### src/rtl/oddr_pkg.sv
// Shared types and helpers for the ODDR serializer: FSM state and beat arithmetic.
package oddr_pkg;

  typedef enum logic {
    IDLE  = 1'b0,
    SHIFT = 1'b1
  } state_t;

  // One bit pair leaves per clock, so a word occupies WIDTH/2 cycles.
  function automatic int beats_f(input int width);
    return width / 2;
  endfunction

  function automatic int cnt_width_f(input int beats);
    return (beats > 1) ? $clog2(beats) : 1;
  endfunction

endpackage

### src/rtl/oddr_serializer_if.sv
// Parallel-word valid/ready stream feeding the ODDR serializer.
interface oddr_serializer_if #(
  parameter int WIDTH = 8
);

  logic [WIDTH-1:0] s_data;
  logic             s_valid;
  logic             s_ready;

  modport master (
    output s_data,
    output s_valid,
    input  s_ready
  );

  modport slave (
    input  s_data,
    input  s_valid,
    output s_ready
  );

endinterface

### src/rtl/oddr_serializer.sv
// Splits parallel words into (d1, d2) bit pairs for a same-clock DDR output register.
// Define ODDR_SER_TRAINING_EN to idle with d1=1/d2=0 (forwarded-clock training) instead of IDLE_VAL.
module oddr_serializer
  import oddr_pkg::*;
#(
  parameter int   WIDTH     = 8,
  parameter logic IDLE_VAL  = 1'b0,
  parameter bit   MSB_FIRST = 1'b0
) (
  input  logic                clk,
  input  logic                rst,
  oddr_serializer_if.slave    s,
  output logic                d1,
  output logic                d2,
  output logic                busy,
  output logic                underrun
);

  localparam int              BEATS     = beats_f(WIDTH);
  localparam int              CNT_W     = cnt_width_f(BEATS);
  localparam logic [CNT_W-1:0] LAST_BEAT = CNT_W'(BEATS - 1);

`ifdef ODDR_SER_TRAINING_EN
  localparam logic IDLE_D1 = 1'b1;
  localparam logic IDLE_D2 = 1'b0;
`else
  localparam logic IDLE_D1 = IDLE_VAL;
  localparam logic IDLE_D2 = IDLE_VAL;
`endif

  generate
    if ((WIDTH < 2) || ((WIDTH % 2) != 0)) begin : g_bad_width
      $error("oddr_serializer: WIDTH must be even and >= 2");
    end
  endgenerate

  state_t           state_reg;
  logic [CNT_W-1:0] cnt_reg;
  logic [WIDTH-1:0] sreg_reg;
  logic             d1_reg;
  logic             d2_reg;
  logic             busy_reg;
  logic             underrun_reg;

  logic last_beat;
  logic xfer;

  // Next pair to leave the word, in the configured bit order.
  function automatic logic [1:0] head_pair(input logic [WIDTH-1:0] w);
    if (MSB_FIRST)
      return {w[WIDTH-1], w[WIDTH-2]};
    else
      return {w[0], w[1]};
  endfunction

  function automatic logic [WIDTH-1:0] drop_pair(input logic [WIDTH-1:0] w);
    if (MSB_FIRST)
      return w << 2;
    else
      return w >> 2;
  endfunction

  assign last_beat = (state_reg == SHIFT) && (cnt_reg == LAST_BEAT);
  assign s.s_ready = rst && ((state_reg == IDLE) || last_beat);
  assign xfer      = s.s_valid && s.s_ready;

  always_ff @(posedge clk or negedge rst) begin
    if (!rst) begin
      state_reg    <= IDLE;
      cnt_reg      <= '0;
      sreg_reg     <= '0;
      d1_reg       <= IDLE_D1;
      d2_reg       <= IDLE_D2;
      busy_reg     <= 1'b0;
      underrun_reg <= 1'b0;
    end else begin
      underrun_reg <= 1'b0;
      if (xfer) begin
        // Taking a word on the last beat chains it directly after the previous one.
        state_reg        <= SHIFT;
        busy_reg         <= 1'b1;
        cnt_reg          <= '0;
        {d1_reg, d2_reg} <= head_pair(s.s_data);
        sreg_reg         <= drop_pair(s.s_data);
      end else if (state_reg == SHIFT) begin
        if (last_beat) begin
          state_reg    <= IDLE;
          busy_reg     <= 1'b0;
          cnt_reg      <= '0;
          sreg_reg     <= '0;
          d1_reg       <= IDLE_D1;
          d2_reg       <= IDLE_D2;
          underrun_reg <= 1'b1;
        end else begin
          cnt_reg          <= cnt_reg + CNT_W'(1);
          {d1_reg, d2_reg} <= head_pair(sreg_reg);
          sreg_reg         <= drop_pair(sreg_reg);
        end
      end
    end
  end

  assign d1       = d1_reg;
  assign d2       = d2_reg;
  assign busy     = busy_reg;
  assign underrun = underrun_reg;

endmodule

### src/flat_wrapper.sv
// flat-port wrapper written by rule: the top's interface ports become plain ports
module oddr_serializer_flat import oddr_pkg::*;
#(
  parameter int   WIDTH     = 8,
  parameter logic IDLE_VAL  = 1'b0,
  parameter bit   MSB_FIRST = 1'b0
)
  (clk, rst, d1, d2, busy, underrun, s_s_data, s_s_valid, s_s_ready);
  oddr_serializer_if #(.WIDTH(WIDTH)) s_i ();
  input  logic clk;
  input  logic rst;
  output logic d1;
  output logic d2;
  output logic busy;
  output logic underrun;
  input wire logic [$bits(s_i.s_data)-1:0] s_s_data;
  input wire logic [$bits(s_i.s_valid)-1:0] s_s_valid;
  output wire logic [$bits(s_i.s_ready)-1:0] s_s_ready;
  assign s_i.s_data = s_s_data;
  assign s_i.s_valid = s_s_valid;
  assign s_s_ready = s_i.s_ready;
  oddr_serializer #(.WIDTH(WIDTH), .IDLE_VAL(IDLE_VAL), .MSB_FIRST(MSB_FIRST)) u_core (.clk(clk), .rst(rst), .s(s_i), .d1(d1), .d2(d2), .busy(busy), .underrun(underrun));
endmodule
### config.mk
export PLATFORM = ihp-sg13g2
export DESIGN_NAME = oddr_serializer_flat
export DESIGN_NICKNAME = d
export VERILOG_FILES = /design/src/rtl/oddr_pkg.sv /design/src/rtl/oddr_serializer_if.sv /design/src/rtl/oddr_serializer.sv /design/src/flat_wrapper.sv
export SDC_FILE = /design/constraint.sdc
export NUM_CORES = 1
export LEC_CHECK = 0
export BUFFER_PORTS_ARGS = -buffer_cell sg13g2_buf_1
export CAP_MARGIN = 10
export CELL_PAD_IN_SITES_DETAIL_PLACEMENT = 0
export CELL_PAD_IN_SITES_GLOBAL_PLACEMENT = 1
export CORE_AREA = 22 22 85 88
export CTS_CLUSTER_DIAMETER = 200
export DETAILED_ROUTE_END_ITERATION = 10
export DIE_AREA = 0 0 107 110
export PLACE_DENSITY_LB_ADDON = 0.1
export SLEW_MARGIN = 15
export SYNTH_ARGS = -nofsm -noshare
export SYNTH_HDL_FRONTEND = slang
export SYNTH_SLANG_ARGS = --single-unit
### constraint.sdc
create_clock -name clk -period 1.3 [get_ports clk]
set_clock_uncertainty 0.2 [all_clocks]
set_input_delay 0 -clock clk [delete_from_list [all_inputs] [get_ports clk]]
set_output_delay 0 -clock clk [all_outputs]
set_load 0.01 [all_outputs]
==> results.json, run 1 <==
{
  "outcome": "finished, final reports clean",
  "dieArea_mm2": 0.01177,
  "fin_crit_ns": 1.237,
  "max_freq_mhz": 808.5,
  "rows": 17,
  "r2r_start": "u_core.cnt_reg[0]$_DFFE_PN0P_",
  "finalSetupViolCount": 0,
  "grt_use_total_pct": 2.714,
  "cp_max_fo": 8,
  "cp_top_family": "buffers and inverters",
  "post-cts-setup-buffers": 0,
  "r2r_cells": 5,
  "numCtsBuffers": 3,
  "fin_crit_sh_pct": 95.14,
  "rsz0062_at_grt": "false",
  "ys_types": 16,
  "metal2Wirelength_um": 1164,
  "worstSetupPathType": "flip-flop to flip-flop",
  "synth_nets": 73,
  "largest_reg_flops": 6,
  "critical_path.slowest_cell": "dlygate4sd3_1",
  "max_stage_delay_ns": 0.37,
  "seq_area_um2": 636.9,
  "syn-cell-area_mm2": 0.001089,
  "fin_nets": 109,
  "drv_slew": 0,
  "wl_per_cell_um": 21.51,
  "cp_cell_sequence": "nand2_2 > buf_2 > nand2_1 > nand2_1 > dlygate4sd3_1",
  "worst_slack_ns": 0.06321,
  "cts_tree": "built",
  "clkSinkCount": 13,
  "min_from": "u_core.sreg_reg[4]$_DFFE_PN0P_",
  "cp.required_ns": 1.16,
  "p_leak_nw": 167.7,
  "fillers": 273,
  "powerDensity_mw_per_mm2": 887.7,
  "route.metal3.wl_um": 915,
  "antenna_left": 0,
  "setup_tns_ns": 0,
  "synth.avg_cell_area_um2": 17.56,
  "cts_buffer_depth": 2,
  "firstDrtPassIters": 2,
  "gr-total-overflow": 0,
  "antenna_found_initial": 0,
  "core_mm2": 0.004041,
  "htree_levels": 1,
  "drc_errors": 0,
  "start_util_pct": 26.94,
  "yosys_warnings": 1,
  "hp-class": "flip-flop to flip-flop",
  "clock_latency_ns": 0.17,
  "syn2layout_area_growth_pct": 32.33,
  "io_pins": 16,
  "vias": 513,
  "synthCells": 62,
  "hpwl_um": 1646,
  "drtIter0Drc": 23,
  "slew_headroom_pct": 89.33,
  "ys_seq_elements": 13,
  "vias_per_cell": 5.289,
  "first_global_vias": 574,
  "route.metal4.wl_um": 6,
  "place_ws_ns": 0.3147,
  "ys_seq_area_share_pct": 58.51,
  "clk_pin_slew_ns": 0.07,
  "multiInputGateArea_um2": 391.9,
  "rrSetupSlack_ns": 0.06,
  "tightestPinTransition_ns": 0.2675,
  "grt_pass1_wl_um": 3391,
  "drive_gt1_share_pct": 8.247,
  "n_antenna_cell": 0,
  "port_buffers": 15,
  "die_h_um": 110,
  "place_congestion": 0.4689,
  "die_w_um": 107,
  "path_common_cell": "nand2_1",
  "root_buffer": "buf_2",
  "end_kind": "flip-flop",
  "tapCellCount": 0,
  "holdPathEnd": "u_core.sreg_reg[4]$_DFFE_PN0P_",
  "holdPathStages": 2,
  "grt_max_degree": 9,
  "wirelength_um": 2086,
  "path_buf_inv": 2,
  "worstReg2RegEnd": "u_core.state_reg$_DFF_PN0_",
  "cp.arrival_ns": 1.10,
  "holdWs_ns": 0.1105,
  "hold_viol": 0,
  "start_kind": "flip-flop",
  "drv_fanout": 0,
  "ir_drop_mv": 4.507,
  "max_cap_violations": 0
}
[final cells by class]
| type | instances | share of cell area [%] |
|---|---|---|
| clock buffers | 3 | 1.889 |
| clock inverters | 1 | 0.3778 |
| inverters | 8 | 3.149 |
| multi-input cells | 40 | 27.20 |
| flip-flops and latches | 13 | 44.21 |
| repair buffers | 32 | 23.17 |
[synth_stat cells]
cell type  instances  area share [%]
nand2_1            2             1.3
buf_4              1             1.3
inv_1              7             3.5
and3_1             1             1.2
and2_1             8             6.7
nor2_1             1            0.67
a22oi_1            6             6.0
dfrbpq_1          13              59
a221oi_1           1             1.3
xnor2_1            1             1.3
a21oi_1            1            0.83
nand3_1            4             3.3
nand2_2            2             2.0
inv_2              1            0.67
a21o_2             1             1.3
o21ai_1           12              10
[how the worst max path moves through the flow]
stage,from,end,slack [ns],cells past startpoint
after floorplan,u_core.cnt_reg[0]$_DFFE_PN0P_,u_core.d1$_DFFE_PN0P_,0.39,3
after global placement,u_core.state_reg$_DFF_PN0_,u_core.d1$_DFFE_PN0P_,0.28,3
after detailed placement,u_core.state_reg$_DFF_PN0_,u_core.sreg_reg[0]$_DFFE_PN0P_,0.31,3
after CTS,u_core.cnt_reg[0]$_DFFE_PN0P_,u_core.state_reg$_DFF_PN0_,0.009,5
after global routing,u_core.cnt_reg[0]$_DFFE_PN0P_,u_core.state_reg$_DFF_PN0_,0.0008,5
final,u_core.cnt_reg[0]$_DFFE_PN0P_,u_core.state_reg$_DFF_PN0_,0.06,5
[logic make-up after synthesis]
family / share of synthesized area, %
AOI/OAI and AO/OA: 19.48
xor gates and xnor gates: 1.334
buffers and inverters: 5.501
DFF: 58.51
and+or+nand+nor: 15.17
[worst min-delay path: stages, from the launching register on]
cell      delay [ns]
dfrbpq_1        0.20
nand3_1         0.05
o21ai_1         0.04
[power by group]
group | internal, mW | switching (mW)
combinational | 0.167 | 0.177
sequential | 0.744 | 0.0657
clock | 0.0486 | 0.0763
[layer usage]
layer / GRT usage (%) / vias to the layer above / part of all wire (%)
Metal1: - / 294 / -
Metal2: 6.618 / 217 / 56
Metal3: 4.459 / 2 / 44
Metal4: 0 / 0 / 0.29
Metal5: 0 / - / 0
[cell usage in the layout, fill, tap and decap left out]
| cell | count |
|---|---|
| buf_1 | 20 |
| dfrbpq_1 | 13 |
| o21ai_1 | 12 |
| dlygate4sd3_1 | 11 |
| and2_1 | 8 |
| inv_1 | 8 |
| a22oi_1 | 6 |
| nand3_1 | 4 |
| buf_2 | 4 |
| nand2_2 | 2 |
| nand2_1 | 2 |
| and3_1 | 1 |
| a21o_2 | 1 |
| a21oi_1 | 1 |
| inv_2 | 1 |
| nor2_1 | 1 |
| a221oi_1 | 1 |
| xnor2_1 | 1 |
[stage by stage]
| stage | cells | total power [mW] | utilization, % | instance area [µm²] |
|---|---|---|---|---|
| finish | 97 | 1.279 | 35.65 | 1441 |
| global route | 97 | 1.363 | 35.65 | 1441 |
| CTS | 97 | 1.293 | 35.61 | 1439 |
| detailed placement | 82 | 1.139 | 30.35 | 1227 |
| global placement | 82 | 1.147 | 30.35 | 1227 |
| floorplan | 62 | 1.029 | - | 1089 |
[timing repair]
item,in CTS,in global routing
endpoints found under the setup margin,0,1
hold buffers,11,0
endpoints found under the hold margin,11,0
gates resized for setup,0,1
Power figures use the tool's default switching activity.
==> run 2, diff against run 1 <==
--- a/config.mk
+++ b/config.mk
@@ -5,6 +5,7 @@
 export SDC_FILE = /design/constraint.sdc
 export NUM_CORES = 1
 export LEC_CHECK = 0
+export ABC_AREA = 1
 export BUFFER_PORTS_ARGS = -buffer_cell sg13g2_buf_1
 export CAP_MARGIN = 10
 export CELL_PAD_IN_SITES_DETAIL_PLACEMENT = 0
@@ -14,6 +15,7 @@
 export DETAILED_ROUTE_END_ITERATION = 10
 export DIE_AREA = 0 0 107 110
 export PLACE_DENSITY_LB_ADDON = 0.1
+export SETUP_SLACK_MARGIN = 0.5
 export SLEW_MARGIN = 15
 export SYNTH_ARGS = -nofsm -noshare
 export SYNTH_HDL_FRONTEND = slang
==> results.json, run 2 <==
{
  "outcome": "finished with violations",
  "fin_crit_sh_pct": 73.70,
  "ys_types": 13,
  "rows": 17,
  "clkSinkCount": 13,
  "holdPathStages": 3,
  "vias_per_cell": 4.881,
  "final_cell_mix": "22 x buf_1, 13 x nand2_1, 10 x dfrbpq_1",
  "seq_area_um2": 642.3,
  "grt_max_degree": 9,
  "yosys_warnings": 1,
  "ys_seq_area_share_pct": 60.10,
  "synth_compound_area_share_pct": 4.795,
  "tapCellCount": 0,
  "yosys.area.top_type": "dfrbpq_1",
  "slew_headroom_pct": 93.16,
  "grt_pass1_wl_um": 3657,
  "fillers": 274,
  "synthCells": 64,
  "synth_comb_area_leader": "simple AND/OR/NAND/NOR gates",
  "layout_commonest_cell": "buf_1",
  "synth_commonest_cells": "16 x nand2_1, 13 x dfrbpq_1, 8 x inv_1",
  "synth_area_leaders": "dfrbpq_1 60%, nand2_1 11%, nand4_1 6.2%, nand3_1 6.0%, inv_1 4.1%",
  "largest_reg_flops": 6,
  "cp.arrival_ns": 0.81,
  "vias": 532,
  "drive_gt1_share_pct": 27.52,
  "io_pins": 16,
  "hp-class": "primary input to flip-flop",
  "dieArea_mm2": 0.01177,
  "syn-cell-area_mm2": 0.001060,
  "hpwl_um": 1609,
  "clk_pin_slew_ns": 0.07,
  "setup_tns_ns": 0,
  "start_kind": "flip-flop",
  "htree_levels": 1,
  "clock_latency_ns": 0.17,
  "start_util_pct": 26.22,
  "wl_per_cell_um": 21.15,
  "n_antenna_cell": 0,
  "place_congestion": 0.4746,
  "worstSetupPathType": "flip-flop to flip-flop",
  "worst_slack_ns": 0.3419,
  "gr-total-overflow": 0,
  "core_mm2": 0.004041,
  "post-synth-top-count-cell": "nand2_1",
  "synth_xor_area_share_pct": 0,
  "place_ws_ns": 0.2326,
  "wirelength_um": 2305,
  "finalSetupViolCount": 0,
  "synth-simple-area-share_pct": 28.94,
  "tightestPinTransition_ns": 0.1716,
  "numCtsBuffers": 3,
  "drc_errors": 0,
  "antenna_found_initial": 0,
  "multiInputGateArea_um2": 395.5,
  "ys.flop_type": "dfrbpq_1",
  "max_freq_mhz": 1044,
  "syn2layout_area_growth_pct": 50.00,
  "end_kind": "flip-flop",
  "fin_crit_ns": 0.9581,
  "cp_max_fo": 5,
  "antenna_left": 0,
  "firstDrtPassIters": 2,
  "muxShareOfSynthArea_pct": 0,
  "ys_seq_elements": 13,
  "fin_nets": 121,
  "route.metal3.wl_um": 1045,
  "synth.avg_cell_area_um2": 16.56,
  "first_global_vias": 603,
  "powerDensity_mw_per_mm2": 956.3,
  "cp.required_ns": 1.15,
  "synth_nets": 75,
  "r2r_cells": 6,
  "drv_slew": 0,
  "hold_viol": 13,
  "violations": "negative hold slack",
  "root_buffer": "buf_2",
  "cts_buffer_depth": 2,
  "cts_tree": "built",
  "drtIter0Drc": 10,
  "holdWs_ns": -0.06565,
  "die_h_um": 110,
  "p_leak_nw": 159.8,
  "drv_fanout": 0,
  "max_cap_violations": 0,
  "rsz0062_at_grt": "true",
  "synth.top_cell.area_share_pct": 60.10,
  "grt_use_total_pct": 2.983,
  "die_w_um": 107,
  "port_buffers": 15,
  "route.metal4.wl_um": 2,
  "metal2Wirelength_um": 1257,
  "ir_drop_mv": 6.659
}
## run 2: changes by cell type after synthesis, sizes merged, moves of 3 or more
cell and change:
nand3 +3, a22oi -6, o21ai -9, nand4 +6, nand2 +14, and2 -8
## run 2: cell type report
class                      instances  share of cell area [%]
clock buffer                       3                   1.712
clock inverter                     1                  0.3425
inverter                           9                   4.224
multi-input combinational         41                   24.89
sequential                        13                   40.41
timing repair buffer              42                   28.42
## run 2: cells by family (layout without fill, tap and decap cells)
group / count (synthesis) / after routing
AOI/OAI and AO/OA: 5 / 5
buffers and inverters: 10 / 55
DFF: 13 / 13
and+or+nand+nor: 36 / 36
## run 2: worst paths after layout
path	startpoint	to	slack, ns
max	u_core.cnt_reg[0]$_DFFE_PN0P_	u_core.sreg_reg[1]$_DFFE_PN0P_	0.34
min	s_s_valid	u_core.sreg_reg[3]$_DFFE_PN0P_	-0.07
max reg2reg	u_core.cnt_reg[0]$_DFFE_PN0P_	u_core.sreg_reg[1]$_DFFE_PN0P_	0.34
min reg2reg	u_core.sreg_reg[4]$_DFFE_PN0P_	u_core.sreg_reg[4]$_DFFE_PN0P_	0.10
max in group asynchronous	rst	u_core.underrun$_DFF_PN0_	0.58
min in group asynchronous	rst	u_core.sreg_reg[1]$_DFFE_PN0P_	-0.05
## run 2: what timing repair did
action	CTS	global route
gates cloned	0	0
pin swaps	2	3
endpoints found under the setup margin	14	14
hold buffers	8	1
resized for setup	17	5
setup buffers	12	1
hold endpoints to repair	15	8
## run 2: routing by layer
metal,global-route usage [%],vias up,share of wire [%]
Metal4,0,0,0.087
Metal5,0,-,0
Metal3,5.255,2,45
Metal1,-,310,-
Metal2,6.822,220,55
## run 2: power by group
part,total [mW],internal [mW],switching [mW]
Combinational,0.558,0.286,0.273
Clock,0.130,0.0488,0.0806
Sequential,0.832,0.777,0.0555
## run 2: stage by stage
| step | power (mW) | util [%] | std cells | instance area, µm² |
|---|---|---|---|---|
| floorplan | 1.027 | - | 64 | 1063 |
| global placement | 1.154 | 29.59 | 83 | 1196 |
| detailed placement | 1.151 | 29.59 | 83 | 1196 |
| CTS | 1.500 | 38.35 | 107 | 1550 |
| global route | 1.608 | 39.34 | 109 | 1589 |
| finish | 1.520 | 39.34 | 109 | 1589 |
## run 2: worst max-delay path, cell delays in order (launching register included)
cell and delay [ns]:
dfrbpq_2 0.21, nand2_2 0.06, nand2_2 0.05, buf_8 0.08
buf_8 0.07, nand4_1 0.10, nand3_1 0.07
==> run 3, diff against run 2 <==
==> constraint.sdc (replaced) <==
create_clock -name clk -period 0.8 [get_ports clk]
set_clock_uncertainty 0.2 [all_clocks]
set_input_delay 0 -clock clk [delete_from_list [all_inputs] [get_ports clk]]
set_output_delay 0 -clock clk [all_outputs]
set_load 0.01 [all_outputs]
==> results.json, run 3 (synthesized netlist as in run 2, its figures left out) <==
{
  "p_total_mw": 2.821,
  "cp.arrival_ns": 0.81,
  "antenna_found_initial": 0,
  "drv_slew": 0,
  "place_inst": 100,
  "n_antenna_cell": 0,
  "die_h_um": 110,
  "firstDrtPassIters": 2,
  "holdWs_ns": -0.2226,
  "multiInputGateArea_um2": 388.3,
  "path_buf_inv": 4,
  "die_w_um": 107,
  "root_buffer": "buf_2",
  "gr-total-overflow": 0,
  "cp_cell_sequence": "nand2_2 > nand2_2 > inv_2 > buf_8 > buf_2 > nor2_2 > buf_2",
  "rsz0062_at_grt": "true",
  "violations": "negative hold slack, negative setup slack",
  "final_cell_mix": "27 x buf_1, 15 x nand2_1, 12 x buf_2",
  "grt_max_degree": 8,
  "syn2layout_area_growth_pct": 95.38,
  "end_kind": "output port",
  "fin_crit_sh_pct": 126.7,
  "cp.required_ns": 0.60,
  "cts_buffer_depth": 2,
  "cp_top_family": "buffers and inverters",
  "slew_headroom_pct": 93.88,
  "clkSinkCount": 13,
  "grt_use_total_pct": 3.217,
  "seq_area_um2": 647.7,
  "rrSetupSlack_ns": -0.20,
  "drive_gt1_share_pct": 39.84,
  "place_congestion": 0.4724,
  "place_ws_ns": -0.1322,
  "dieArea_mm2": 0.01177,
  "r2r_start": "u_core.cnt_reg[1]$_DFFE_PN0P_",
  "ir_drop_mv": 7.974,
  "tapCellCount": 0,
  "core_mm2": 0.004041,
  "crit_end": "s_s_ready",
  "max_freq_mhz": 986.9,
  "drv_fanout": 0,
  "critical_path.slowest_cell": "dfrbpq_2",
  "clk_pin_slew_ns": 0.08,
  "start_kind": "flip-flop",
  "io_pins": 16,
  "first_global_vias": 693,
  "vias_per_cell": 5.033,
  "worstSetupPathType": "flip-flop to output port",
  "fillers": 235,
  "finalSetupViolCount": 14,
  "rows": 17,
  "tightestPinTransition_ns": 0.1535,
  "fin_crit_ns": 1.013,
  "worstReg2RegEnd": "u_core.sreg_reg[0]$_DFFE_PN0P_",
  "largest_reg_flops": 6,
  "htree_levels": 1,
  "powerDensity_mw_per_mm2": 1363,
  "worst_slack_ns": -0.2133,
  "wl_per_cell_um": 20.16,
  "layout_commonest_cell": "buf_1",
  "wirelength_um": 2480,
  "clock_latency_ns": 0.18,
  "final_area_mm2": 0.002070,
  "fin_nets": 135,
  "hold_viol": 22,
  "cp_max_fo": 3,
  "grt_pass1_wl_um": 4075,
  "drtIter0Drc": 30,
  "drc_errors": 0,
  "numCtsBuffers": 3,
  "max_stage_delay_ns": 0.21,
  "r2r_cells": 7,
  "place_area_mm2": 0.001344,
  "antenna_left": 0,
  "hp-class": "primary input to flip-flop",
  "critPathLaunch": "u_core.cnt_reg[1]$_DFFE_PN0P_",
  "start_util_pct": 26.22,
  "hpwl_um": 1647,
  "cts_tree": "built",
  "p_leak_nw": 145.1,
  "vias": 619,
  "outcome": "finished with violations",
  "port_buffers": 15,
  "max_cap_violations": 0,
  "final_cells": 123,
  "path_depth": 7
}
## run 3: worst min-delay path: cells and delay by family
family	cells	cell delay (ns)
AOI/OAI and AO/OA	1	0.05
buffers and inverters	2	0.08
## run 3: how the worst min path moves through the flow
stage | from | end | slack, ns | cells after the start
final | s_s_data[7] | u_core.sreg_reg[5]$_DFFE_PN0P_ | -0.22 | 3
after global routing | s_s_data[7] | u_core.sreg_reg[5]$_DFFE_PN0P_ | -0.23 | 3
after CTS | s_s_data[7] | u_core.sreg_reg[5]$_DFFE_PN0P_ | -0.22 | 3
after detailed placement | s_s_data[7] | u_core.sreg_reg[5]$_DFFE_PN0P_ | -0.04 | 3
after global placement | s_s_data[7] | u_core.sreg_reg[5]$_DFFE_PN0P_ | -0.04 | 3
after floorplan | rst | u_core.cnt_reg[1]$_DFFE_PN0P_ | -0.10 | 0
## run 3: power breakdown
part	switching (mW)	internal, mW
Sequential	0.100	1.27
Clock	0.141	0.0795
Combinational	0.472	0.753
## run 3: what timing repair did
action,4_1_cts,5_1_grt
endpoints found under the setup margin,31,25
endpoints found under the hold margin,22,20
resized for setup,42,16
cloned,0,0
pin swaps,3,2
setup buffers,11,8
## run 3: per-layer routing
metal / track usage [%] / share of wire [%] / up-vias / wire length, µm
Metal5: 0 / 0 / - / 0
Metal4: 0 / 1.2 / 0 / 30
Metal3: 5.541 / 46 / 10 / 1147
Metal2: 7.516 / 53 / 264 / 1303
Metal1: - / - / 345 / -
## run 3: per-stage QoR
step,util [%],setup TNS (ns)
2_1_floorplan,-,-0.4586
4_1_cts,45.85,-2.271
6_report,51.23,-2.468
3_3_place_gp,33.27,-0.8923
5_1_grt,51.23,-3.530
3_5_place_dp,33.27,-1.216
## run 3: layout make-up
| type | count | area share [%] |
|---|---|---|
| clock buffer | 3 | 1.315 |
| clock inverter | 1 | 0.2629 |
| inverter | 9 | 2.542 |
| multi-input combinational | 41 | 18.76 |
| sequential | 13 | 31.29 |
| timing repair buffer | 56 | 45.84 |
